The PDK used here is ASAP7 with modified .lib files: the timing, capacitance and power values were changed, while the .lef, .gds and wire RC files are unchanged. All results below are for the modified .lib, and differ from what the original PDK gives.

## config.mk

```make
export PLATFORM = asap7
export DESIGN_NAME = pipe_stage_reg
export DESIGN_NICKNAME = d
export VERILOG_FILES = /design/src/rtl/pipe_stage_reg.sv
export SDC_FILE = /design/constraint.sdc
export NUM_CORES = 1
export LEC_CHECK = 0
export BC_NLDM_LIB_FILES = /design/modified/asap7sc7p5t_AO_RVT_FF_nldm_211120.lib /design/modified/asap7sc7p5t_INVBUF_RVT_FF_nldm_220122.lib /design/modified/asap7sc7p5t_OA_RVT_FF_nldm_211120.lib /design/modified/asap7sc7p5t_SIMPLE_RVT_FF_nldm_211120.lib /design/modified/asap7sc7p5t_SEQ_RVT_FF_nldm_220123.lib
export BUFFER_PORTS_ARGS = -buffer_cell BUFx2_ASAP7_75t_R
export CORE_MARGIN = 1
export CORE_UTILIZATION = 50
export CORNER = BC
export DETAILED_ROUTE_END_ITERATION = 10
export HOLD_SLACK_MARGIN = 3.0
export PLACE_DENSITY = 0.78
export RECOVER_POWER = 50
export SYNTH_ARGS = -nofsm -noshare
export SYNTH_HDL_FRONTEND = slang
export SYNTH_SLANG_ARGS = --single-unit
```

## constraint.sdc

```tcl
# times in ps, capacitances in fF
create_clock -name clk -period 310 [get_ports clk]
set_input_delay 31 -clock clk [delete_from_list [all_inputs] [get_ports clk]]
set_output_delay 31 -clock clk [all_outputs]
set_load 5 [all_outputs]
```

## src/rtl/pipe_stage_reg.sv

```systemverilog
// -----------------------------------------------------------------------------
// pipe_stage_reg
//
// Two-entry valid/ready pipeline register (head + skid) with stall and flush.
// The skid entry lets the stage keep in_ready high for one extra beat after the
// consumer stalls. This gives one beat per cycle with every output registered.
//
// Ports
//   clk        sole clock, all state updates on the rising edge
//   rst        synchronous active-high reset (wins over flush, hold, push)
//   in_valid   upstream beat present
//   in_ready   stage accepts a beat this cycle (combinational)
//   in_data    upstream payload, sampled only on push
//   in_ctrl    upstream control bits, sampled only on push
//   hold       stall, freezes all stage state and ignores out_ready
//   flush      discards every buffered beat and any beat offered this cycle
//   out_valid  head entry present
//   out_ready  downstream accepts the head beat
//   out_data   head payload, keeps its last value while empty (0 after reset)
//   out_ctrl   head control, BUBBLE_CTRL while empty
//   occupancy  number of buffered beats, 0..2
// -----------------------------------------------------------------------------
module pipe_stage_reg #(
  parameter int unsigned           DATA_WIDTH  = 32,
  parameter int unsigned           CTRL_WIDTH  = 4,
  parameter logic [CTRL_WIDTH-1:0] BUBBLE_CTRL = '0
) (
  input  logic                  clk,
  input  logic                  rst,
  input  logic                  in_valid,
  output logic                  in_ready,
  input  logic [DATA_WIDTH-1:0] in_data,
  input  logic [CTRL_WIDTH-1:0] in_ctrl,
  input  logic                  hold,
  input  logic                  flush,
  output logic                  out_valid,
  input  logic                  out_ready,
  output logic [DATA_WIDTH-1:0] out_data,
  output logic [CTRL_WIDTH-1:0] out_ctrl,
  output logic [1:0]            occupancy
);

  logic [1:0]            r_occ;
  logic [DATA_WIDTH-1:0] r_head_data;
  logic [CTRL_WIDTH-1:0] r_head_ctrl;
  logic [DATA_WIDTH-1:0] r_skid_data;
  logic [CTRL_WIDTH-1:0] r_skid_ctrl;

  logic w_in_ready;
  logic w_out_valid;
  logic w_push;
  logic w_pop;

  // A beat offered during reset must be dropped, so rst also drops ready.
  assign w_in_ready  = !rst && (r_occ < 2'd2) && !hold && !flush;
  assign w_out_valid = (r_occ != 2'd0);

  // Because hold and flush are folded in here, the register block below never
  // has to test hold. A held stage simply sees neither a push nor a pop.
  assign w_push = in_valid && w_in_ready;
  assign w_pop  = w_out_valid && out_ready && !hold && !flush;

  // NOTE: all state below uses non-blocking assignments. Every register then
  //       sees the pre-edge values of the others, which makes the skid->head
  //       shift on a pop from a full stage correct whatever the statement order.
  always_ff @(posedge clk) begin
    if (rst) begin
      // NOTE: the two payload entries are reset here on purpose. out_data must
      //       read 0 after reset and the skid contents are defined to clear,
      //       so this is not a data path that can skip its reset.
      r_occ       <= 2'd0;
      r_head_data <= '0;
      r_head_ctrl <= BUBBLE_CTRL;
      r_skid_data <= '0;
      r_skid_ctrl <= '0;
    end else if (flush) begin
      // Head payload is kept, because out_data is don't-care while empty.
      r_occ       <= 2'd0;
      r_head_ctrl <= BUBBLE_CTRL;
    end else begin
      case ({w_push, w_pop})
        2'b10: begin
          // A push with no pop fills the head if empty, else the skid.
          if (r_occ == 2'd0) begin
            r_head_data <= in_data;
            r_head_ctrl <= in_ctrl;
            r_occ       <= 2'd1;
          end else begin
            r_skid_data <= in_data;
            r_skid_ctrl <= in_ctrl;
            r_occ       <= 2'd2;
          end
        end
        2'b11: begin
          // A push needs occupancy < 2 and a pop needs occupancy > 0, so this
          // is the occupancy-1 streaming case. The new beat replaces the head.
          r_head_data <= in_data;
          r_head_ctrl <= in_ctrl;
        end
        2'b01: begin
          if (r_occ == 2'd2) begin
            r_head_data <= r_skid_data;
            r_head_ctrl <= r_skid_ctrl;
            r_occ       <= 2'd1;
          end else begin
            // The stage goes empty. Control becomes the bubble value and the
            // payload keeps its last value.
            r_head_ctrl <= BUBBLE_CTRL;
            r_occ       <= 2'd0;
          end
        end
        default: begin
        end
      endcase
    end
  end

  assign in_ready  = w_in_ready;
  assign out_valid = w_out_valid;
  assign out_data  = r_head_data;
  assign out_ctrl  = r_head_ctrl;
  assign occupancy = r_occ;

endmodule

```

## asap7_excerpts/config.mk

```make
# From asap7/config.mk (excerpt)
# A value set with ?= is a default, which the design's own settings replace.
export DONT_USE_CELLS          = *x1p*_ASAP7* *xp*_ASAP7*
export DONT_USE_CELLS          += SDF* ICG*
export IO_PLACER_H             ?= M4
export IO_PLACER_V             ?= M5
export PLACE_DENSITY ?= 0.60
export MIN_ROUTING_LAYER       ?= M2
export MIN_CLK_ROUTING_LAYER   ?= M4
export MAX_ROUTING_LAYER       ?= M7
```

## asap7_excerpts/tech.lef

```lef
# From asap7/lef/asap7_tech_1x_201209.lef (excerpt)
LAYER M2
  TYPE ROUTING ;
  DIRECTION HORIZONTAL ;
  WIDTH 0.018 ;
  PITCH 0.045 0.036 ;
END M2
LAYER M3
  TYPE ROUTING ;
  DIRECTION VERTICAL ;
  PITCH 0.036 ;
  WIDTH 0.018 ;
END M3
LAYER M4
  TYPE ROUTING ;
  DIRECTION HORIZONTAL ;
  PITCH 0.048 ;
  WIDTH 0.024 ;
END M4
LAYER M5
  TYPE ROUTING ;
  DIRECTION VERTICAL ;
  PITCH 0.048 ;
  WIDTH 0.024 ;
END M5
LAYER M6
  TYPE ROUTING ;
  DIRECTION HORIZONTAL ;
  PITCH 0.064 ;
  WIDTH 0.032 ;
END M6
LAYER M7
  TYPE ROUTING ;
  DIRECTION VERTICAL ;
  PITCH 0.064 ;
  WIDTH 0.032 ;
  TYPE ROUTING ;
  DIRECTION VERTICAL ;
END M7
# From asap7/lef/asap7sc7p5t_28_R_1x_220121a.lef (excerpt)
SITE asap7sc7p5t
  CLASS CORE ;
  SIZE 0.054 BY 0.270 ;
END asap7sc7p5t
```

## asap7_excerpts/setRC.tcl

```tcl
# From asap7/setRC.tcl (excerpt)
# kohm/um and fF/um, for estimates until the routed wires are extracted.
set_layer_rc -layer M2 -resistance 4.62311E-02 -capacitance 1.84542E-01
set_layer_rc -layer M3 -resistance 3.63251E-02 -capacitance 1.53955E-01
set_layer_rc -layer M4 -resistance 2.03083E-02 -capacitance 1.89434E-01
set_layer_rc -layer M5 -resistance 1.93005E-02 -capacitance 1.71593E-01
set_layer_rc -layer M6 -resistance 1.18619E-02 -capacitance 1.76146E-01
set_layer_rc -layer M7 -resistance 1.25311E-02 -capacitance 1.47030E-01
set_wire_rc -signal -resistance 3.23151E-02 -capacitance 1.73323E-01
set_wire_rc -clock -resistance 5.13971E-02 -capacitance 1.44549E-01
```

## asap7_excerpts/modified/cells.lib

```liberty
/* modified .lib (not the original values) */
/* An excerpt, not the whole library; the values are the modified ones that the flow read. It holds,
   for a selection of cell families, the type with the most instances after synthesis of the first
   run. Some cells of the worst setup path after layout of the first run are included. Some of that
   path's arcs have their delay table, with only the index points near the path's slews and loads.
   Where several tables fit an arc's edges, the slowest sets its delay; tables that set no delay on
   this path are left out. The other tables are samples, cut to their first index points. All files
   have the units and conditions of the first. Everything else is left out. */
/* /design/modified/asap7sc7p5t_AO_RVT_FF_nldm_211120.lib (modified) */
library (asap7sc7p5t_AO_RVT_FF_nldm_211120) {
  delay_model : table_lookup;
  capacitive_load_unit (1,ff);
  leakage_power_unit : "1pW";
  time_unit : "1ps";
  voltage_unit : "1V";
  input_threshold_pct_fall : 50;
  input_threshold_pct_rise : 50;
  nom_voltage : 0.77;
  output_threshold_pct_fall : 50;
  output_threshold_pct_rise : 50;
  slew_lower_threshold_pct_fall : 10;
  slew_lower_threshold_pct_rise : 10;
  slew_upper_threshold_pct_fall : 90;
  slew_upper_threshold_pct_rise : 90;
  lu_table_template (delay_template_7x7_x1) {
    variable_1 : input_net_transition;
    variable_2 : total_output_net_capacitance;
  }
  cell (AO221x2_ASAP7_75t_R) {
    area : 0.16038;
    pin (Y) {
      direction : output;
      function : "(A1 * A2) + (B1 * B2) + (C)";
      timing () {
        related_pin : "A2";
        timing_sense : positive_unate;
        timing_type : combinational;
        when : "(A1 * B1 * !B2 * !C)";
        cell_fall (delay_template_7x7_x1) {
          index_1 ("10, 20");
          index_2 ("1.44, 2.88, 5.76");
          values ( \
            "46.7509, 51.9342, 60.2315", \
            "49.9959, 55.1686, 63.4748" \
          );
        }
      }
    }
    pin (A1) {
      direction : input;
      capacitance : 0.633972;
    }
    pin (A2) {
      direction : input;
      capacitance : 0.592209;
    }
    pin (B1) {
      direction : input;
      capacitance : 0.690461;
    }
    pin (B2) {
      direction : input;
      capacitance : 0.649929;
    }
    pin (C) {
      direction : input;
      capacitance : 0.646138;
    }
  }
  cell (AO32x1_ASAP7_75t_R) {
    area : 0.11664;
    leakage_power () {
      value : 120.763;
    }
    pin (Y) {
      direction : output;
      function : "(A1 * A2 * A3) + (B1 * B2)";
    }
    pin (A1) {
      direction : input;
      capacitance : 0.672679;
    }
    pin (A2) {
      direction : input;
      capacitance : 0.568382;
    }
    pin (A3) {
      direction : input;
      capacitance : 0.626112;
    }
    pin (B1) {
      direction : input;
      capacitance : 0.58795;
    }
    pin (B2) {
      direction : input;
      capacitance : 0.536138;
    }
  }
  cell (AO32x2_ASAP7_75t_R) {
    area : 0.13122;
    pin (Y) {
      direction : output;
      function : "(A1 * A2 * A3) + (B1 * B2)";
      timing () {
        related_pin : "B1";
        timing_sense : positive_unate;
        timing_type : combinational;
        when : "(A1 * A2 * !A3 * B2)";
        cell_rise (delay_template_7x7_x1) {
          index_1 ("40, 80");
          index_2 ("1.44, 2.88");
          values ( \
            "53.2121, 58.7165", \
            "65.3216, 71.0388" \
          );
        }
      }
    }
    pin (A1) {
      direction : input;
      capacitance : 0.679926;
    }
    pin (A2) {
      direction : input;
      capacitance : 0.568148;
    }
    pin (A3) {
      direction : input;
      capacitance : 0.62583;
    }
    pin (B1) {
      direction : input;
      capacitance : 0.589704;
    }
    pin (B2) {
      direction : input;
      capacitance : 0.536794;
    }
  }
  cell (AOI21x1_ASAP7_75t_R) {
    area : 0.11664;
    pin (Y) {
      direction : output;
      function : "(!A1 * !B) + (!A2 * !B)";
      timing () {
        related_pin : "A2";
        timing_sense : negative_unate;
        timing_type : combinational;
        cell_rise (delay_template_7x7_x1) {
          index_1 ("20, 40");
          index_2 ("1.44, 2.88, 5.76");
          values ( \
            "22.3389, 29.3351, 42.2503", \
            "27.7001, 35.8409, 50.2661" \
          );
        }
      }
    }
    pin (A1) {
      direction : input;
      capacitance : 1.50015;
    }
    pin (A2) {
      direction : input;
      capacitance : 1.31862;
    }
    pin (B) {
      direction : input;
      capacitance : 1.50236;
    }
  }
}
/* /design/modified/asap7sc7p5t_INVBUF_RVT_FF_nldm_220122.lib (modified) */
library (asap7sc7p5t_INVBUF_RVT_FF_nldm_211120) {
  lu_table_template (delay_template_7x7_x1) {
    variable_1 : input_net_transition;
    variable_2 : total_output_net_capacitance;
  }
  cell (BUFx2_ASAP7_75t_R) {
    area : 0.0729;
    leakage_power () {
      value : 90.4577;
    }
    pin (Y) {
      direction : output;
      function : "A";
    }
    pin (A) {
      direction : input;
      capacitance : 0.536649;
    }
  }
  cell (BUFx3_ASAP7_75t_R) {
    area : 0.08748;
    pin (Y) {
      direction : output;
      function : "A";
      timing () {
        related_pin : "A";
        timing_sense : positive_unate;
        timing_type : combinational;
        cell_fall (delay_template_7x7_x1) {
          index_1 ("20, 40");
          index_2 ("5.76, 11.52");
          values ( \
            "23.9515, 29.3895", \
            "29.4123, 34.9573" \
          );
        }
      }
    }
    pin (A) {
      direction : input;
      capacitance : 0.644967;
    }
  }
  cell (INVx1_ASAP7_75t_R) {
    area : 0.04374;
    leakage_power () {
      value : 35.2255;
    }
    pin (Y) {
      direction : output;
      function : "!A";
      timing () {
        related_pin : "A";
        timing_sense : negative_unate;
        timing_type : combinational;
        cell_rise (delay_template_7x7_x1) {
          index_1 ("5, 10");
          index_2 ("0.72, 1.44");
          values ( \
            "6.02323, 8.31348", \
            "7.73729, 10.2637" \
          );
        }
      }
    }
    pin (A) {
      direction : input;
      capacitance : 0.820459;
    }
  }
}
/* /design/modified/asap7sc7p5t_OA_RVT_FF_nldm_211120.lib (modified) */
library (asap7sc7p5t_OA_RVT_FF_nldm_211120) {
  lu_table_template (delay_template_7x7_x1) {
    variable_1 : input_net_transition;
    variable_2 : total_output_net_capacitance;
  }
  power_lut_template (power_template_7x7_x1) {
    variable_1 : input_transition_time;
    variable_2 : total_output_net_capacitance;
  }
  cell (OA211x2_ASAP7_75t_R) {
    area : 0.11664;
    leakage_power () {
      value : 103.278;
    }
    pin (Y) {
      direction : output;
      function : "(A1 * B * C) + (A2 * B * C)";
      timing () {
        related_pin : "A1";
        timing_sense : positive_unate;
        timing_type : combinational;
        cell_rise (delay_template_7x7_x1) {
          index_1 ("5, 10");
          index_2 ("1.44, 2.88");
          values ( \
            "21.4885, 24.6903", \
            "23.0644, 26.1599" \
          );
        }
      }
      internal_power () {
        related_pin : "C";
        when : "(!A1 * A2 * B)";
        rise_power (power_template_7x7_x1) {
          index_1 ("5, 10, 20");
          index_2 ("1.44, 2.88, 5.76");
          values ( \
            "0.227359, 0.233302, 0.24245", \
            "0.22525, 0.230993, 0.24022", \
            "0.222633, 0.227485, 0.230314" \
          );
        }
      }
    }
    pin (A1) {
      direction : input;
      capacitance : 0.681869;
    }
    pin (A2) {
      direction : input;
      capacitance : 0.718728;
    }
    pin (B) {
      direction : input;
      capacitance : 0.550641;
    }
    pin (C) {
      direction : input;
      capacitance : 0.563549;
    }
  }
}
/* /design/modified/asap7sc7p5t_SIMPLE_RVT_FF_nldm_211120.lib (modified) */
library (asap7sc7p5t_SIMPLE_RVT_FF_nldm_250407) {
  lu_table_template (delay_template_7x7) {
    variable_1 : input_net_transition;
    variable_2 : total_output_net_capacitance;
  }
  power_lut_template (power_template_7x7) {
    variable_1 : input_transition_time;
    variable_2 : total_output_net_capacitance;
  }
  cell (AND2x6_ASAP7_75t_R) {
    area : 0.17496;
    pin (Y) {
      direction : output;
      function : "(A * B)";
      timing () {
        related_pin : "B";
        timing_sense : positive_unate;
        timing_type : combinational;
        cell_rise (delay_template_7x7) {
          index_1 ("40, 80, 160");
          index_2 ("23.04, 46.08, 92.16");
          values ( \
            "50.1718, 65.1056, 93.9326", \
            "58.0363, 72.967, 102.039", \
            "68.0477, 82.9885, 111.901" \
          );
        }
      }
    }
    pin (A) {
      direction : input;
      capacitance : 1.25211;
    }
    pin (B) {
      direction : input;
      capacitance : 1.20645;
    }
  }
  cell (AND3x1_ASAP7_75t_R) {
    area : 0.08748;
    cell_leakage_power : 72.2202;
    leakage_power () {
      value : 72.2202;
    }
    pin (Y) {
      direction : output;
      function : "(A * B * C)";
    }
    pin (A) {
      direction : input;
      capacitance : 0.725187;
    }
    pin (B) {
      direction : input;
      capacitance : 0.679816;
    }
    pin (C) {
      direction : input;
      capacitance : 0.716413;
    }
  }
  cell (NAND2x1_ASAP7_75t_R) {
    area : 0.08748;
    cell_leakage_power : 89.0878;
    leakage_power () {
      value : 89.0878;
    }
    pin (Y) {
      direction : output;
      function : "(!A) + (!B)";
      timing () {
        related_pin : "A";
        timing_sense : negative_unate;
        timing_type : combinational;
        cell_rise (delay_template_7x7) {
          index_1 ("5, 10, 20");
          index_2 ("0.72, 1.44, 2.88");
          values ( \
            "7.44474, 9.36691, 13.1033", \
            "9.01822, 10.9519, 14.7137", \
            "11.8025, 14.1033, 18.0134" \
          );
        }
      }
      internal_power () {
        related_pin : "B";
        rise_power (power_template_7x7) {
          index_1 ("5, 10");
          index_2 ("0.72, 1.44, 2.88");
          values ( \
            "0.271942, 0.29732, 0.320541", \
            "0.248027, 0.270045, 0.295656" \
          );
        }
      }
    }
    pin (A) {
      direction : input;
      capacitance : 1.10056;
    }
    pin (B) {
      direction : input;
      capacitance : 1.10216;
    }
  }
  cell (NOR2x2_ASAP7_75t_R) {
    area : 0.1458;
    cell_leakage_power : 67.8937;
    leakage_power () {
      value : 67.8937;
    }
    pin (Y) {
      direction : output;
      function : "(!A * !B)";
      timing () {
        related_pin : "A";
        timing_sense : negative_unate;
        timing_type : combinational;
        cell_rise (delay_template_7x7) {
          index_1 ("5, 10, 20");
          index_2 ("1.44, 2.88");
          values ( \
            "9.42499, 12.0859", \
            "11.0835, 13.837", \
            "13.2251, 16.5187" \
          );
        }
      }
    }
    pin (A) {
      direction : input;
      capacitance : 1.98181;
    }
    pin (B) {
      direction : input;
      capacitance : 2.09299;
    }
  }
  cell (OR2x2_ASAP7_75t_R) {
    area : 0.08748;
    cell_leakage_power : 79.0313;
    leakage_power () {
      value : 79.0313;
    }
    pin (Y) {
      direction : output;
      function : "(A) + (B)";
      timing () {
        related_pin : "A";
        timing_sense : positive_unate;
        timing_type : combinational;
        cell_rise (delay_template_7x7) {
          index_1 ("5, 10, 20");
          index_2 ("1.44, 2.88, 5.76");
          values ( \
            "13.998, 16.3062, 20.3753", \
            "15.5275, 17.8297, 21.9063", \
            "18.4102, 20.7123, 24.7781" \
          );
        }
      }
    }
    pin (A) {
      direction : input;
      capacitance : 0.608566;
    }
    pin (B) {
      direction : input;
      capacitance : 0.606365;
    }
  }
  cell (XNOR2x2_ASAP7_75t_R) {
    area : 0.16038;
    cell_leakage_power : 214.567;
    leakage_power () {
      value : 214.567;
    }
    pin (Y) {
      direction : output;
      function : "(A * B) + (!A * !B)";
      timing () {
        related_pin : "A";
        timing_sense : non_unate;
        timing_type : combinational;
        cell_rise (delay_template_7x7) {
          index_1 ("5, 10, 20");
          index_2 ("1.44, 2.88");
          values ( \
            "25.0897, 27.8333", \
            "26.4877, 29.2378", \
            "28.9346, 31.6812" \
          );
        }
      }
    }
    pin (A) {
      direction : input;
      capacitance : 0.941549;
    }
    pin (B) {
      direction : input;
      capacitance : 0.882476;
    }
  }
}
/* /design/modified/asap7sc7p5t_SEQ_RVT_FF_nldm_220123.lib (modified) */
library (asap7sc7p5t_SEQ_RVT_FF_nldm_220123) {
  lu_table_template (delay_template_7x7) {
    variable_1 : input_net_transition;
    variable_2 : total_output_net_capacitance;
  }
  power_lut_template (passive_power_template_7x1) {
    variable_1 : input_transition_time;
  }
  cell (DFFHQNx1_ASAP7_75t_R) {
    area : 0.2916;
    leakage_power () {
      value : 128.093;
    }
    pin (QN) {
      direction : output;
      function : "IQN";
      timing () {
        related_pin : "CLK";
        timing_sense : non_unate;
        timing_type : rising_edge;
        cell_fall (delay_template_7x7) {
          index_1 ("40, 80, 160");
          index_2 ("0.72, 1.44, 2.88, 5.76");
          values ( \
            "60.9937, 66.371, 75.0844, 88.4656", \
            "68.8016, 74.1836, 82.8922, 96.2853", \
            "78.9736, 84.324, 93.0379, 106.437" \
          );
        }
      }
    }
    pin (CLK) {
      direction : input;
      capacitance : 0.689053;
      internal_power () {
        when : "(!D * !QN)";
        fall_power (passive_power_template_7x1) {
          index_1 ("5, 10, 20");
          values ( \
            "0.729938, 0.724046, 0.718802" \
          );
        }
      }
    }
    pin (D) {
      direction : input;
      capacitance : 0.820182;
    }
    ff (IQN,IQNN) {
      clocked_on : "CLK";
      next_state : "!D";
    }
  }
}
```

The following results are with the modified .lib, not the original.
### Use of the excerpt's cells after synthesis of the first run

Instances and area
* DFFHQNx1: count 74, area 21.578 um2
* NAND2x1: count 72, area 6.299 um2
* INVx1: count 45, area 1.968 um2
* OA211x2: count 37, area 4.316 um2
* OR2x2: count 31, area 2.712 um2
* AO32x1: count 29, area 3.383 um2
* BUFx2: count 16, area 1.166 um2
* AO221x2: count 5, area 0.802 um2
* AND3x1: count 5, area 0.437 um2
* NOR2x2: count 2, area 0.292 um2
* AO32x2: count 2, area 0.262 um2
* XNOR2x2: count 1, area 0.160 um2
* AOI21x1: count 1, area 0.117 um2
* BUFx3: count 1, area 0.087 um2
* other types (15): count 25, area 3.208 um2
* all cells: count 346, area 46.787 um2

### Cell delays on the worst setup path of the routed design of the first run

Extracted parasitics: loads include the wires, and delays are computed at the effective capacitance, not at the whole load.

* kind: register to register
* launch clock arrival: 56.9 ps

Arcs
* DFFHQNx1: arc CLK to QN, transitions rise to fall, wire delay to the input 0.0 ps, input transition 41.0 ps, fanout 2, load 1.67 fF, arc delay 67.9 ps, output arrival 124.8 ps
* BUFx3: arc A to Y, transitions fall to fall, wire delay to the input 0.1 ps, input transition 28.3 ps, fanout 5, load 5.88 fF, arc delay 26.2 ps, output arrival 151.1 ps
* AO221x2: arc A2 to Y, transitions fall to fall, wire delay to the input 0.2 ps, input transition 15.5 ps, fanout 2, load 2.19 fF, arc delay 51.2 ps, output arrival 202.5 ps
* AOI21x1: arc A2 to Y, transitions fall to rise, wire delay to the input 0.1 ps, input transition 22.1 ps, fanout 2, load 2.67 fF, arc delay 28.9 ps, output arrival 231.6 ps
* AND2x6: arc B to Y, transitions rise to rise, wire delay to the input 0.3 ps, input transition 42.2 ps, fanout 31, load 23.73 fF, arc delay 49.2 ps, output arrival 281.1 ps
* AO32x2: arc B1 to Y, transitions rise to rise, wire delay to the input 3.1 ps, input transition 44.8 ps, fanout 1, load 0.87 fF, arc delay 52.5 ps, output arrival 336.7 ps

* arrival: 336.7 ps
* required time: 350.0 ps
* setup slack: 13.3 ps

The following results are with the modified .lib, not the original.
==> run_summary.xml, run 1 <==
<?xml version="1.0" encoding="UTF-8"?>
<metrics>
  <group name="critical_path">
    <metric name="setup_crit_start_kind" unit="">register</metric>
    <metric name="crit_fanout" unit="">31</metric>
    <metric name="max_stage_delay" unit="ps">68</metric>
    <metric name="wp_data_required" unit="ps">350</metric>
    <metric name="cp.buffers_inverters" unit="">1</metric>
    <metric name="crit_arrival" unit="ps">337</metric>
    <metric name="critical_path_cell_with_the_highest_stage_delay" unit="">DFFHQNx1_ASAP7_75t_R</metric>
    <metric name="crit_type" unit="">register to register</metric>
    <metric name="cp_cell_sequence" unit="">BUFx3, AO221x2, AOI21x1, AND2x6, AO32x2</metric>
    <metric name="critical-path-top-delay-family" unit="">compound AO/OA/AOI/OAI gates</metric>
    <metric name="endpoint_kind" unit="">register</metric>
  </group>
  <group name="finish">
    <metric name="synthToLayoutAreaGrowth" unit="%">30.32</metric>
    <metric name="fillcell_total" unit="">453</metric>
    <metric name="multiInputGateArea" unit="sq um">21.11</metric>
    <metric name="antenna_cells_inserted" unit="">0</metric>
    <metric name="nNetsFinal" unit="">531</metric>
    <metric name="drive_gt1_share" unit="%">53.24</metric>
    <metric name="seqCellArea" unit="sq um">21.58</metric>
    <metric name="layout.cells.non_filler" unit="">564</metric>
  </group>
  <group name="cts">
    <metric name="clk_pin_slew" unit="ps">41</metric>
    <metric name="clock_tree.root_cell" unit="">BUFx2_ASAP7_75t_R</metric>
    <metric name="clk_path_buf_depth" unit="">2</metric>
    <metric name="clock_sink_count" unit="">74</metric>
    <metric name="tritoncts.num_buffers" unit="">9</metric>
    <metric name="worstSkewPairLatency" unit="ps">57</metric>
    <metric name="cts_tree" unit="">built</metric>
    <metric name="h_tree_levels" unit="">3</metric>
  </group>
  <group name="synth">
    <metric name="post_synth_xor_area_fraction" unit="%">0.6856</metric>
    <metric name="post_synth_fa_ha_maj_area_fraction" unit="%">0</metric>
    <metric name="synth.distinct_cells" unit="">29</metric>
    <metric name="complex_gate_fraction_of_the_synthesized_area" unit="%">20.01</metric>
    <metric name="synth.ff_latch_count" unit="">74</metric>
    <metric name="post_synth_inst_count" unit="">346</metric>
    <metric name="syn_area_per_cell" unit="sq um">0.1352</metric>
    <metric name="syn_nets" unit="">388</metric>
    <metric name="combinational_family_with_the_most_area_after_synthesis" unit="">simple AND/OR/NAND/NOR gates</metric>
    <metric name="synth_seq_area_share" unit="%">46.12</metric>
    <metric name="synth.yosys.warnings" unit="">1</metric>
    <metric name="synth-simple-area-share" unit="%">23.68</metric>
    <metric name="synth_area" unit="sq um">46.79</metric>
  </group>
  <group name="sta">
    <metric name="fin_worst_skew" unit="ps">5.896</metric>
    <metric name="hold_viol" unit="">0</metric>
    <metric name="fmaxAchievable" unit="MHz">3371</metric>
    <metric name="totalNegativeSetupSlack" unit="ps">0</metric>
    <metric name="whs" unit="ps">4.400</metric>
    <metric name="layout_worst_path_cycle_share" unit="%">95.70</metric>
    <metric name="worst_slack" unit="ps">13.32</metric>
    <metric name="final-max-slew-violation-count" unit="">0</metric>
    <metric name="max_slew_margin_vs_limit" unit="%">69.67</metric>
    <metric name="worst_slew_pin_slew" unit="ps">97.05</metric>
    <metric name="fin_crit" unit="ps">296.7</metric>
    <metric name="rsz0062_at_grt" unit="">false</metric>
    <metric name="report.final.setup_viol" unit="">0</metric>
  </group>
  <group name="power">
    <metric name="p_per_area" unit="mW/mm^2">12410</metric>
    <metric name="vdd.ir_drop.worst" unit="V">0.005288</metric>
    <metric name="post-layout-total-power" unit="mW">0.7568</metric>
    <metric name="leakagePower" unit="nW">42.49</metric>
  </group>
  <group name="place">
    <metric name="dp.final_hpwl" unit="um">584</metric>
    <metric name="portBuffers" unit="">81</metric>
    <metric name="placement.setup.worst_slack" unit="ps">8.779</metric>
    <metric name="gp_congestion" unit="">0.5329</metric>
    <metric name="dpl.cell_count" unit="">483</metric>
  </group>
  <group name="job">
    <metric name="drv_cap" unit="">0</metric>
  </group>
  <group name="drt">
    <metric name="wl_m3" unit="um">453</metric>
    <metric name="drtPass1Iterations" unit="">4</metric>
    <metric name="drc_errors" unit="">0</metric>
    <metric name="routed_length_on_m4" unit="um">97</metric>
    <metric name="m2_length" unit="um">334</metric>
    <metric name="postRouteWirelength" unit="um">926</metric>
    <metric name="route.detailed.vias_per_inst" unit="">6.420</metric>
    <metric name="post_drt_wl_per_cell" unit="um">1.642</metric>
    <metric name="vias_post_dr" unit="">3621</metric>
    <metric name="drtIter0Drc" unit="">112</metric>
    <metric name="ant_nets" unit="">0</metric>
  </group>
  <group name="floorplan">
    <metric name="die_w" unit="um">11.67</metric>
    <metric name="core_region_area" unit="sq um">90.83</metric>
    <metric name="io_pins" unit="">82</metric>
    <metric name="dieArea" unit="sq um">136.3</metric>
    <metric name="placement_rows" unit="">35</metric>
    <metric name="die_h" unit="um">11.67</metric>
    <metric name="initial_utilization" unit="%">51.51</metric>
  </group>
  <group name="grt">
    <metric name="grt.overflow.total" unit="">0</metric>
    <metric name="grtUsageTotal" unit="%">8.353</metric>
    <metric name="grt_pass1_wl" unit="um">1504</metric>
    <metric name="grt_start_max_net_pins" unit="">35</metric>
    <metric name="number_of_global_route_vias_before_repair" unit="">3416</metric>
  </group>
  <group name="outcome">
    <metric name="status" unit="">finished, final reports clean</metric>
  </group>
  <group name="hold_path">
    <metric name="hold_class" unit="">input port to register</metric>
  </group>
</metrics>
-- Yosys cell counts --
library cell | count | area share, %
DFFHQNx1_ASAP7_75t_R | 74 | 46
NAND2x1_ASAP7_75t_R | 72 | 13
INVx1_ASAP7_75t_R | 45 | 4.2
OA211x2_ASAP7_75t_R | 37 | 9.2
OR2x2_ASAP7_75t_R | 31 | 5.8
AO32x1_ASAP7_75t_R | 29 | 7.2
BUFx2_ASAP7_75t_R | 16 | 2.5
BUFx6f_ASAP7_75t_R | 8 | 2.5
AND3x1_ASAP7_75t_R | 5 | 0.93
AO221x2_ASAP7_75t_R | 5 | 1.7
AND2x2_ASAP7_75t_R | 2 | 0.37
AND2x4_ASAP7_75t_R | 2 | 0.62
AO32x2_ASAP7_75t_R | 2 | 0.56
NAND3x1_ASAP7_75t_R | 2 | 0.69
NOR2x2_ASAP7_75t_R | 2 | 0.62
AND4x1_ASAP7_75t_R | 1 | 0.22
AND4x2_ASAP7_75t_R | 1 | 0.25
AO21x1_ASAP7_75t_R | 1 | 0.19
AOI211x1_ASAP7_75t_R | 1 | 0.37
AOI21x1_ASAP7_75t_R | 1 | 0.25
BUFx3_ASAP7_75t_R | 1 | 0.19
INVx2_ASAP7_75t_R | 1 | 0.12
NOR2x1_ASAP7_75t_R | 1 | 0.19
OA21x2_ASAP7_75t_R | 1 | 0.22
OAI21x1_ASAP7_75t_R | 1 | 0.25
OR3x4_ASAP7_75t_R | 1 | 0.28
OR4x2_ASAP7_75t_R | 1 | 0.25
XNOR2x2_ASAP7_75t_R | 1 | 0.34
XOR2x2_ASAP7_75t_R | 1 | 0.34
-- report_power, final --
group,switching (mW),leakage (nW),total (mW),internal [mW]
Combinational,0.0357,30.2,0.0760,0.0403
Clock,0.170,1.89,0.314,0.145
Sequential,0.00185,10.4,0.366,0.365
Total,0.207,42.5,0.757,0.550
-- registers in the layout, summed over array words and instances (netlist names) --
register     count
out_ctrl         4
r_skid_ctrl      4
occupancy        2
out_data        32
r_skid_data     32
-- cell families (layout without fill, tap and decap cells) --
kind of cell,Yosys count,in the layout
buf+inv,71,218
flops,74,74
simple gates,121,122
compound gates,78,78
xor+xnor,2,2
-- final cells by class --
class	count	area share, %
flip-flops and latches	74	35.39
multi-input cells	202	34.62
repair buffers	156	19.49
well taps	70	3.348
inverters	46	3.324
clock buffers	12	2.893
clock inverters	4	0.9326
-- cell usage in the layout (no fill, tap or decap), types with 2 or more instances in the layout --
cell type / count
BUFx2_ASAP7_75t_R: 154
DFFHQNx1_ASAP7_75t_R: 74
NAND2x1_ASAP7_75t_R: 72
INVx1_ASAP7_75t_R: 45
OA211x2_ASAP7_75t_R: 37
OR2x2_ASAP7_75t_R: 31
AO32x1_ASAP7_75t_R: 29
BUFx6f_ASAP7_75t_R: 6
AND3x1_ASAP7_75t_R: 5
AO221x2_ASAP7_75t_R: 5
BUFx3_ASAP7_75t_R: 5
NOR2x2_ASAP7_75t_R: 2
AND2x6_ASAP7_75t_R: 2
AO32x2_ASAP7_75t_R: 2
AND2x2_ASAP7_75t_R: 2
INVx4_ASAP7_75t_R: 2
BUFx24_ASAP7_75t_R: 2
-- layer usage --
metal | global-route usage, % | vias to the layer above | part of all wire, %
M7 | 0 | - | 0
M6 | 0 | 0 | 0
M5 | 2.755 | 0 | 4.4
M4 | 3.754 | 56 | 10
M3 | 16.85 | 222 | 49
M2 | 17.38 | 1885 | 36
M1 | - | 1458 | -
-- path summary, 6_finish.rpt --
path / slack (ps) / start / cells after the start / end
max: 13 / occupancy[1] / 5 / out_data[12]
min: 4 / in_data[27] / 3 / r_skid_data[27]
max reg2reg: 13 / occupancy[1] / 5 / out_data[12]
min reg2reg: 71 / out_ctrl[2] / 2 / out_ctrl[2]
-- through the flow --
step / area (sq um) / util (%)
after floorplan: 46.79 / -
after global placement: 53.76 / 59.18
after detailed placement: 53.76 / 59.18
after CTS: 59.76 / 65.79
after global routing: 60.97 / 67.13
final: 60.97 / 67.13
-- timing repair --
action | in CTS | in global routing
pin swaps | 0 | 0
gates resized for setup | 1 | 2
endpoints found under the setup margin | 2 | 6
hold buffers | 50 | 14
gates cloned | 0 | 1
hold endpoints to repair | 37 | 14
setup buffers | 0 | 0
-- worst reg2reg max path, delay by kind of cell (launching register included) --
| family | cells | stage delay, ps |
|---|---|---|
| AO/OA/AOI/OAI | 3 | 136 |
| buffers and inverters | 1 | 26 |
| flip-flops | 1 | 68 |
| AND/OR/NAND/NOR | 1 | 50 |
(Power assumes the default switching activity.)
==> run 2, diff against run 1 <==
--- a/config.mk
+++ b/config.mk
@@ -7,7 +7,7 @@
 export LEC_CHECK = 0
 export BC_NLDM_LIB_FILES = /design/modified/asap7sc7p5t_AO_RVT_FF_nldm_211120.lib /design/modified/asap7sc7p5t_INVBUF_RVT_FF_nldm_220122.lib /design/modified/asap7sc7p5t_OA_RVT_FF_nldm_211120.lib /design/modified/asap7sc7p5t_SIMPLE_RVT_FF_nldm_211120.lib /design/modified/asap7sc7p5t_SEQ_RVT_FF_nldm_220123.lib
 export BUFFER_PORTS_ARGS = -buffer_cell BUFx2_ASAP7_75t_R
-export CORE_MARGIN = 1
+export CORE_MARGIN = 0.5
 export CORE_UTILIZATION = 50
 export CORNER = BC
 export DETAILED_ROUTE_END_ITERATION = 10
The following results are with the modified .lib, not the original.
==> run 2 against run 1 <==
Setup slack got worse by 11 ps. Hold slack improved by 1.4 ps. First-iteration DRC count decreased by 0.89%. Clock-buffer cell count decreased by 2. Largest cell class unchanged.
==> run_summary.xml, run 2 (synthesis results as in run 1) <==
<?xml version="1.0" encoding="UTF-8"?>
<metrics>
  <group name="outcome">
    <metric name="status" unit="">finished, final reports clean</metric>
  </group>
  <group name="grt">
    <metric name="grtUsageTotal" unit="%">9.392</metric>
    <metric name="number_of_global_route_vias_before_repair" unit="">3296</metric>
    <metric name="grt_most_used_layer" unit="">M2</metric>
    <metric name="grt_start_max_net_pins" unit="">45</metric>
    <metric name="grt.overflow.total" unit="">0</metric>
    <metric name="use_m2" unit="%">20.85</metric>
    <metric name="grt.m3_usage" unit="%">19.18</metric>
    <metric name="use_m4" unit="%">3.072</metric>
    <metric name="grt_pass1_wl" unit="um">1372</metric>
  </group>
  <group name="sta">
    <metric name="layout_worst_path_cycle_share" unit="%">99.20</metric>
    <metric name="worst_slew_pin_slew" unit="ps">85.89</metric>
    <metric name="final-max-slew-violation-count" unit="">0</metric>
    <metric name="totalNegativeSetupSlack" unit="ps">0</metric>
    <metric name="hold_viol" unit="">0</metric>
    <metric name="fin_crit" unit="ps">307.5</metric>
    <metric name="whs" unit="ps">5.812</metric>
    <metric name="worst_slack" unit="ps">2.476</metric>
    <metric name="rsz0062_at_grt" unit="">false</metric>
    <metric name="fin_worst_skew" unit="ps">4.474</metric>
    <metric name="max_slew_margin_vs_limit" unit="%">73.16</metric>
    <metric name="fmaxAchievable" unit="MHz">3252</metric>
    <metric name="report.final.setup_viol" unit="">0</metric>
  </group>
  <group name="finish">
    <metric name="multiInputGateArea" unit="sq um">20.94</metric>
    <metric name="layout.cell_area.non_filler" unit="sq um">59.60</metric>
    <metric name="nNetsFinal" unit="">530</metric>
    <metric name="layout_commonest_cell" unit="">BUFx2_ASAP7_75t_R</metric>
    <metric name="fillcell_total" unit="">482</metric>
    <metric name="layout.cells.non_filler" unit="">563</metric>
    <metric name="seqCellArea" unit="sq um">21.59</metric>
    <metric name="mostFrequentLayoutCells" unit="">157 x BUFx2_ASAP7_75t_R, 73 x DFFHQNx1_ASAP7_75t_R, 72 x NAND2x1_ASAP7_75t_R</metric>
    <metric name="synthToLayoutAreaGrowth" unit="%">27.39</metric>
    <metric name="drive_gt1_share" unit="%">53.35</metric>
    <metric name="fin_util" unit="%">65.62</metric>
    <metric name="antenna_cells_inserted" unit="">0</metric>
  </group>
  <group name="place">
    <metric name="gp_congestion" unit="">0.5290</metric>
    <metric name="placement.setup.worst_slack" unit="ps">-11.09</metric>
    <metric name="dp.final_hpwl" unit="um">560</metric>
    <metric name="portBuffers" unit="">81</metric>
    <metric name="placed_cell_area" unit="sq um">53.49</metric>
    <metric name="dpl.cell_count" unit="">482</metric>
  </group>
  <group name="critical_path">
    <metric name="crit_arrival" unit="ps">347</metric>
    <metric name="cp_cell_sequence" unit="">INVx2, AND4x2, AO21x1, AND2x6, AO32x2</metric>
    <metric name="r2r_start" unit="">occupancy[1]</metric>
    <metric name="max_stage_delay" unit="ps">85</metric>
    <metric name="crit_path_start" unit="">occupancy[1]</metric>
    <metric name="critical_path_cell_with_the_highest_stage_delay" unit="">DFFHQNx2_ASAP7_75t_R</metric>
    <metric name="crit_type" unit="">register to register</metric>
    <metric name="cp.buffers_inverters" unit="">1</metric>
    <metric name="wp_data_required" unit="ps">349</metric>
    <metric name="endpoint_kind" unit="">register</metric>
    <metric name="critical-path-top-delay-family" unit="">simple AND/OR/NAND/NOR gates</metric>
    <metric name="setup_crit_start_kind" unit="">register</metric>
    <metric name="crit_fanout" unit="">31</metric>
  </group>
  <group name="cts">
    <metric name="tritoncts.num_buffers" unit="">9</metric>
    <metric name="clk_path_buf_depth" unit="">2</metric>
    <metric name="cts.repair_timing.setup_buffer_count" unit="">0</metric>
    <metric name="cts_tree" unit="">built</metric>
    <metric name="worstSkewPairLatency" unit="ps">56</metric>
    <metric name="h_tree_levels" unit="">3</metric>
    <metric name="clock_tree.root_cell" unit="">BUFx2_ASAP7_75t_R</metric>
    <metric name="clock_sink_count" unit="">74</metric>
    <metric name="clk_pin_slew" unit="ps">38</metric>
  </group>
  <group name="floorplan">
    <metric name="io_pins" unit="">82</metric>
    <metric name="dieArea" unit="sq um">113.9</metric>
    <metric name="core_region_area" unit="sq um">90.83</metric>
    <metric name="die_w" unit="um">10.67</metric>
    <metric name="die_h" unit="um">10.67</metric>
    <metric name="placement_rows" unit="">35</metric>
    <metric name="initial_utilization" unit="%">51.51</metric>
  </group>
  <group name="drt">
    <metric name="drtIter0Drc" unit="">111</metric>
    <metric name="vias_post_dr" unit="">3526</metric>
    <metric name="postRouteWirelength" unit="um">870</metric>
    <metric name="ant_nets" unit="">0</metric>
    <metric name="drtPass1Iterations" unit="">4</metric>
    <metric name="route.detailed.vias_per_inst" unit="">6.263</metric>
    <metric name="post_drt_wl_per_cell" unit="um">1.545</metric>
    <metric name="drc_errors" unit="">0</metric>
  </group>
  <group name="power">
    <metric name="vdd.ir_drop.worst" unit="V">0.003081</metric>
    <metric name="post-layout-total-power" unit="mW">0.6789</metric>
    <metric name="p_per_area" unit="mW/mm^2">11390</metric>
    <metric name="leakagePower" unit="nW">40.59</metric>
  </group>
  <group name="hold_path">
    <metric name="hold_path_startpoint" unit="">in_ctrl[1]</metric>
    <metric name="hold_class" unit="">input port to register</metric>
  </group>
  <group name="job">
    <metric name="drv_cap" unit="">0</metric>
  </group>
</metrics>
[run 2: cell types whose count changed in the layout (fill, tap and decap cells not counted), moves of 2 or more]
cell and change:
BUFx24_ASAP7_75t_R -2, BUFx2_ASAP7_75t_R +3, BUFx6f_ASAP7_75t_R -3, INVx3_ASAP7_75t_R +4
[run 2: cell type report]
class                   count  share of cell area, %
flip-flops and latches     74                  36.23
multi-input cells         201                  35.13
repair buffers            156                  19.57
well taps                  70                  3.425
inverters                  46                  3.400
clock buffers              10                  1.492
clock inverters             6                 0.7583
[run 2: what timing repair did]
item | in CTS | in global routing
endpoints found under the setup margin | 31 | 17
resized for setup | 2 | 1
cloned | 0 | 0
endpoints found under the hold margin | 37 | 27
hold buffers | 38 | 27
[run 2: path summary, 6_finish.rpt]
kind	to	slack, ps	depth (start not counted)
max	out_data[12]	2	5
min reg2reg	out_ctrl[3]	71	2
min	r_skid_ctrl[1]	6	3
max reg2reg	out_data[12]	2	5
[run 2: per-layer routing]
layer | routed length [um] | up-vias
M3 | 439 | 189
M7 | 0 | -
M5 | 27 | 0
M6 | 0 | 0
M4 | 65 | 50
M2 | 338 | 1832
M1 | - | 1455
[run 2: worst register-to-register path, delay by kind of cell, from the launching register on]
family	cells	stage delay [ps]
AOI/OAI and AO/OA	2	95
buffers and inverters	1	14
and+or+nand+nor	2	97
DFF	1	85
[run 2: power by group]
| group | switching [mW] | internal (mW) |
|---|---|---|
| Clock | 0.164 | 0.0732 |
| Combinational | 0.0357 | 0.0399 |
| Sequential | 0.00185 | 0.364 |
==> run 3, diff against run 2 <==
--- a/config.mk
+++ b/config.mk
@@ -13,7 +13,6 @@
 export DETAILED_ROUTE_END_ITERATION = 10
 export HOLD_SLACK_MARGIN = 3.0
 export PLACE_DENSITY = 0.78
-export RECOVER_POWER = 50
 export SYNTH_ARGS = -nofsm -noshare
 export SYNTH_HDL_FRONTEND = slang
 export SYNTH_SLANG_ARGS = --single-unit
The following results are with the modified .lib, not the original.
==> run 3 against run 2 <==
First-iteration DRC count stayed put. Sequential power hardly changed. Combinational power hardly changed. Largest cell class unchanged. Global-route usage stayed put. Clock power hardly changed. Die area stayed put. Critical endpoint unchanged. Sequential share of layout area hardly changed.
==> run_summary.xml, run 3 (synthesis results as in run 1) <==
<?xml version="1.0" encoding="UTF-8"?>
<metrics>
  <group name="grt">
    <metric name="number_of_global_route_vias_before_repair" unit="">3296</metric>
    <metric name="grt.overflow.total" unit="">0</metric>
    <metric name="grt_start_max_net_pins" unit="">45</metric>
    <metric name="grtUsageTotal" unit="%">9.392</metric>
    <metric name="grt_pass1_wl" unit="um">1372</metric>
  </group>
  <group name="power">
    <metric name="vdd.ir_drop.worst" unit="V">0.003081</metric>
    <metric name="cellInternalPower" unit="mW">0.4776</metric>
    <metric name="power_switching_share" unit="%">29.64</metric>
    <metric name="p_per_area" unit="mW/mm^2">11380</metric>
    <metric name="leakagePower" unit="nW">40.70</metric>
    <metric name="p_comb_share" unit="%">11.1</metric>
    <metric name="power.switching" unit="mW">0.2012</metric>
    <metric name="power.share.sequential" unit="%">54.0</metric>
    <metric name="p_clk_share" unit="%">34.9</metric>
  </group>
  <group name="cts">
    <metric name="worstSkewPairLatency" unit="ps">56</metric>
    <metric name="clock_sink_count" unit="">74</metric>
    <metric name="clk_path_buf_depth" unit="">2</metric>
    <metric name="tritoncts.num_buffers" unit="">9</metric>
    <metric name="clock_tree.root_cell" unit="">BUFx2_ASAP7_75t_R</metric>
    <metric name="cts.repair_timing.setup_buffer_count" unit="">0</metric>
    <metric name="h_tree_levels" unit="">3</metric>
    <metric name="clk_pin_slew" unit="ps">38</metric>
    <metric name="cts_tree" unit="">built</metric>
  </group>
  <group name="sta">
    <metric name="worst_slew_pin_slew" unit="ps">85.89</metric>
    <metric name="rsz0062_at_grt" unit="">false</metric>
    <metric name="fin_worst_skew" unit="ps">4.474</metric>
    <metric name="fin_crit" unit="ps">307.9</metric>
    <metric name="hold_viol" unit="">0</metric>
    <metric name="max_slew_margin_vs_limit" unit="%">73.16</metric>
    <metric name="fmaxAchievable" unit="MHz">3247</metric>
    <metric name="final-max-slew-violation-count" unit="">0</metric>
    <metric name="report.final.setup_viol" unit="">0</metric>
    <metric name="layout_worst_path_cycle_share" unit="%">99.34</metric>
  </group>
  <group name="place">
    <metric name="gp_congestion" unit="">0.5290</metric>
    <metric name="placed_cell_area" unit="sq um">53.49</metric>
    <metric name="dp.final_hpwl" unit="um">560</metric>
    <metric name="portBuffers" unit="">81</metric>
  </group>
  <group name="floorplan">
    <metric name="io_pins" unit="">82</metric>
    <metric name="core_region_area" unit="sq um">90.83</metric>
    <metric name="dieArea" unit="sq um">113.9</metric>
    <metric name="initial_utilization" unit="%">51.51</metric>
    <metric name="die_h" unit="um">10.67</metric>
    <metric name="placement_rows" unit="">35</metric>
    <metric name="die_w" unit="um">10.67</metric>
  </group>
  <group name="critical_path">
    <metric name="setup_crit_start_kind" unit="">register</metric>
    <metric name="endpoint_kind" unit="">register</metric>
    <metric name="critical_path_cell_with_the_highest_stage_delay" unit="">DFFHQNx2_ASAP7_75t_R</metric>
    <metric name="crit_type" unit="">register to register</metric>
    <metric name="wp_data_required" unit="ps">349</metric>
    <metric name="max_stage_delay" unit="ps">86</metric>
    <metric name="crit_arrival" unit="ps">347</metric>
    <metric name="cp_cell_sequence" unit="">INVx2, AND4x2, AO21x1, AND2x6, AO32x2</metric>
    <metric name="crit_fanout" unit="">31</metric>
  </group>
  <group name="finish">
    <metric name="fin_util" unit="%">65.65</metric>
    <metric name="nNetsFinal" unit="">530</metric>
    <metric name="antenna_cells_inserted" unit="">0</metric>
    <metric name="drive_gt1_share" unit="%">53.35</metric>
    <metric name="mostFrequentLayoutCells" unit="">155 x BUFx2_ASAP7_75t_R, 73 x DFFHQNx1_ASAP7_75t_R, 72 x NAND2x1_ASAP7_75t_R</metric>
    <metric name="layout_commonest_cell" unit="">BUFx2_ASAP7_75t_R</metric>
    <metric name="synthToLayoutAreaGrowth" unit="%">27.45</metric>
    <metric name="layout.cell_area.non_filler" unit="sq um">59.63</metric>
  </group>
  <group name="drt">
    <metric name="postRouteWirelength" unit="um">870</metric>
    <metric name="vias_post_dr" unit="">3527</metric>
    <metric name="drc_errors" unit="">0</metric>
    <metric name="post_drt_wl_per_cell" unit="um">1.545</metric>
    <metric name="routed_length_on_m4" unit="um">66</metric>
    <metric name="drtPass1Iterations" unit="">4</metric>
    <metric name="drtIter0Drc" unit="">111</metric>
    <metric name="wl_m3" unit="um">438</metric>
    <metric name="route.detailed.vias_per_inst" unit="">6.265</metric>
    <metric name="ant_nets" unit="">0</metric>
    <metric name="m2_length" unit="um">338</metric>
  </group>
  <group name="job">
    <metric name="drv_cap" unit="">0</metric>
  </group>
  <group name="outcome">
    <metric name="status" unit="">finished, final reports clean</metric>
  </group>
  <group name="hold_path">
    <metric name="hold_class" unit="">input port to register</metric>
  </group>
</metrics>
==> run 3: layout make-up <==
class                           instances  area [sq um]
Timing Repair Buffer                  156         11.69
Inverter                               46         2.027
Multi-Input combinational cell        201         20.94
Fill cell                             480         31.20
Clock inverter                          6        0.4520
Clock buffer                           10        0.8894
Tap cell                               70         2.041
Sequential cell                        74         21.59
==> run 3: power by group through the flow <==
stage          registers [mW]  logic (mW)  clock network, mW
5_1_grt                 0.367      0.0787              0.249
3_5_place_dp            0.380      0.0596                  0
6_report                0.366      0.0757              0.237
4_1_cts                 0.366      0.0690              0.239
2_1_floorplan           0.380      0.0408                  0
3_3_place_gp            0.380      0.0593                  0
==> run 3: worst paths after layout <==
path | start | end | slack (ps) | cells after the start
worst min-delay path | in_ctrl[1] | r_skid_ctrl[1] | 6 | 3
worst max-delay path | occupancy[1] | out_data[12] | 2 | 5
worst max register to register | occupancy[1] | out_data[12] | 2 | 5
worst min register to register | out_ctrl[3] | out_ctrl[3] | 71 | 2
==> run 3: critical path: cells and delay by family, from the launching register on <==
kind            cells  cell delay, ps
compound gates      2              89
flops               1              86
simple gates        2              96
buf+inv             1              14
==> run 3: per-stage QoR <==
| stage | hold WS (ps) | std cells | setup slack [ps] | TNS [ps] | total power [mW] |
|---|---|---|---|---|---|
| 6_report | 5.812 | 563 | 2.057 | 0 | 0.6789 |
| 5_1_grt | 3.004 | 563 | 0.7339 | 0 | 0.6943 |
| 4_1_cts | 3.525 | 536 | 0.1994 | 0 | 0.6746 |
| 3_5_place_dp | 50.84 | 482 | -11.09 | -152.6 | 0.4397 |
| 3_3_place_gp | 50.21 | 482 | -3.243 | -6.352 | 0.4393 |
| 2_1_floorplan | 26.20 | 346 | 35.07 | 0 | 0.4207 |
==> run 3: metal layers <==
layer,GRT usage (%),vias up,share of wire [%]
M7,0,-,0
M5,2.657,0,3.1
M2,20.85,1831,39
M4,3.072,50,7.6
M3,19.18,191,50
M1,-,1455,-
M6,0,0,0
==> run 3: repair_timing <==
item | 4_1_cts | 5_1_grt
hold endpoints to repair | 37 | 27
setup endpoints to repair | 31 | 17
pin swaps | 0 | 0
gates resized for setup | 2 | 1
hold buffers | 38 | 27
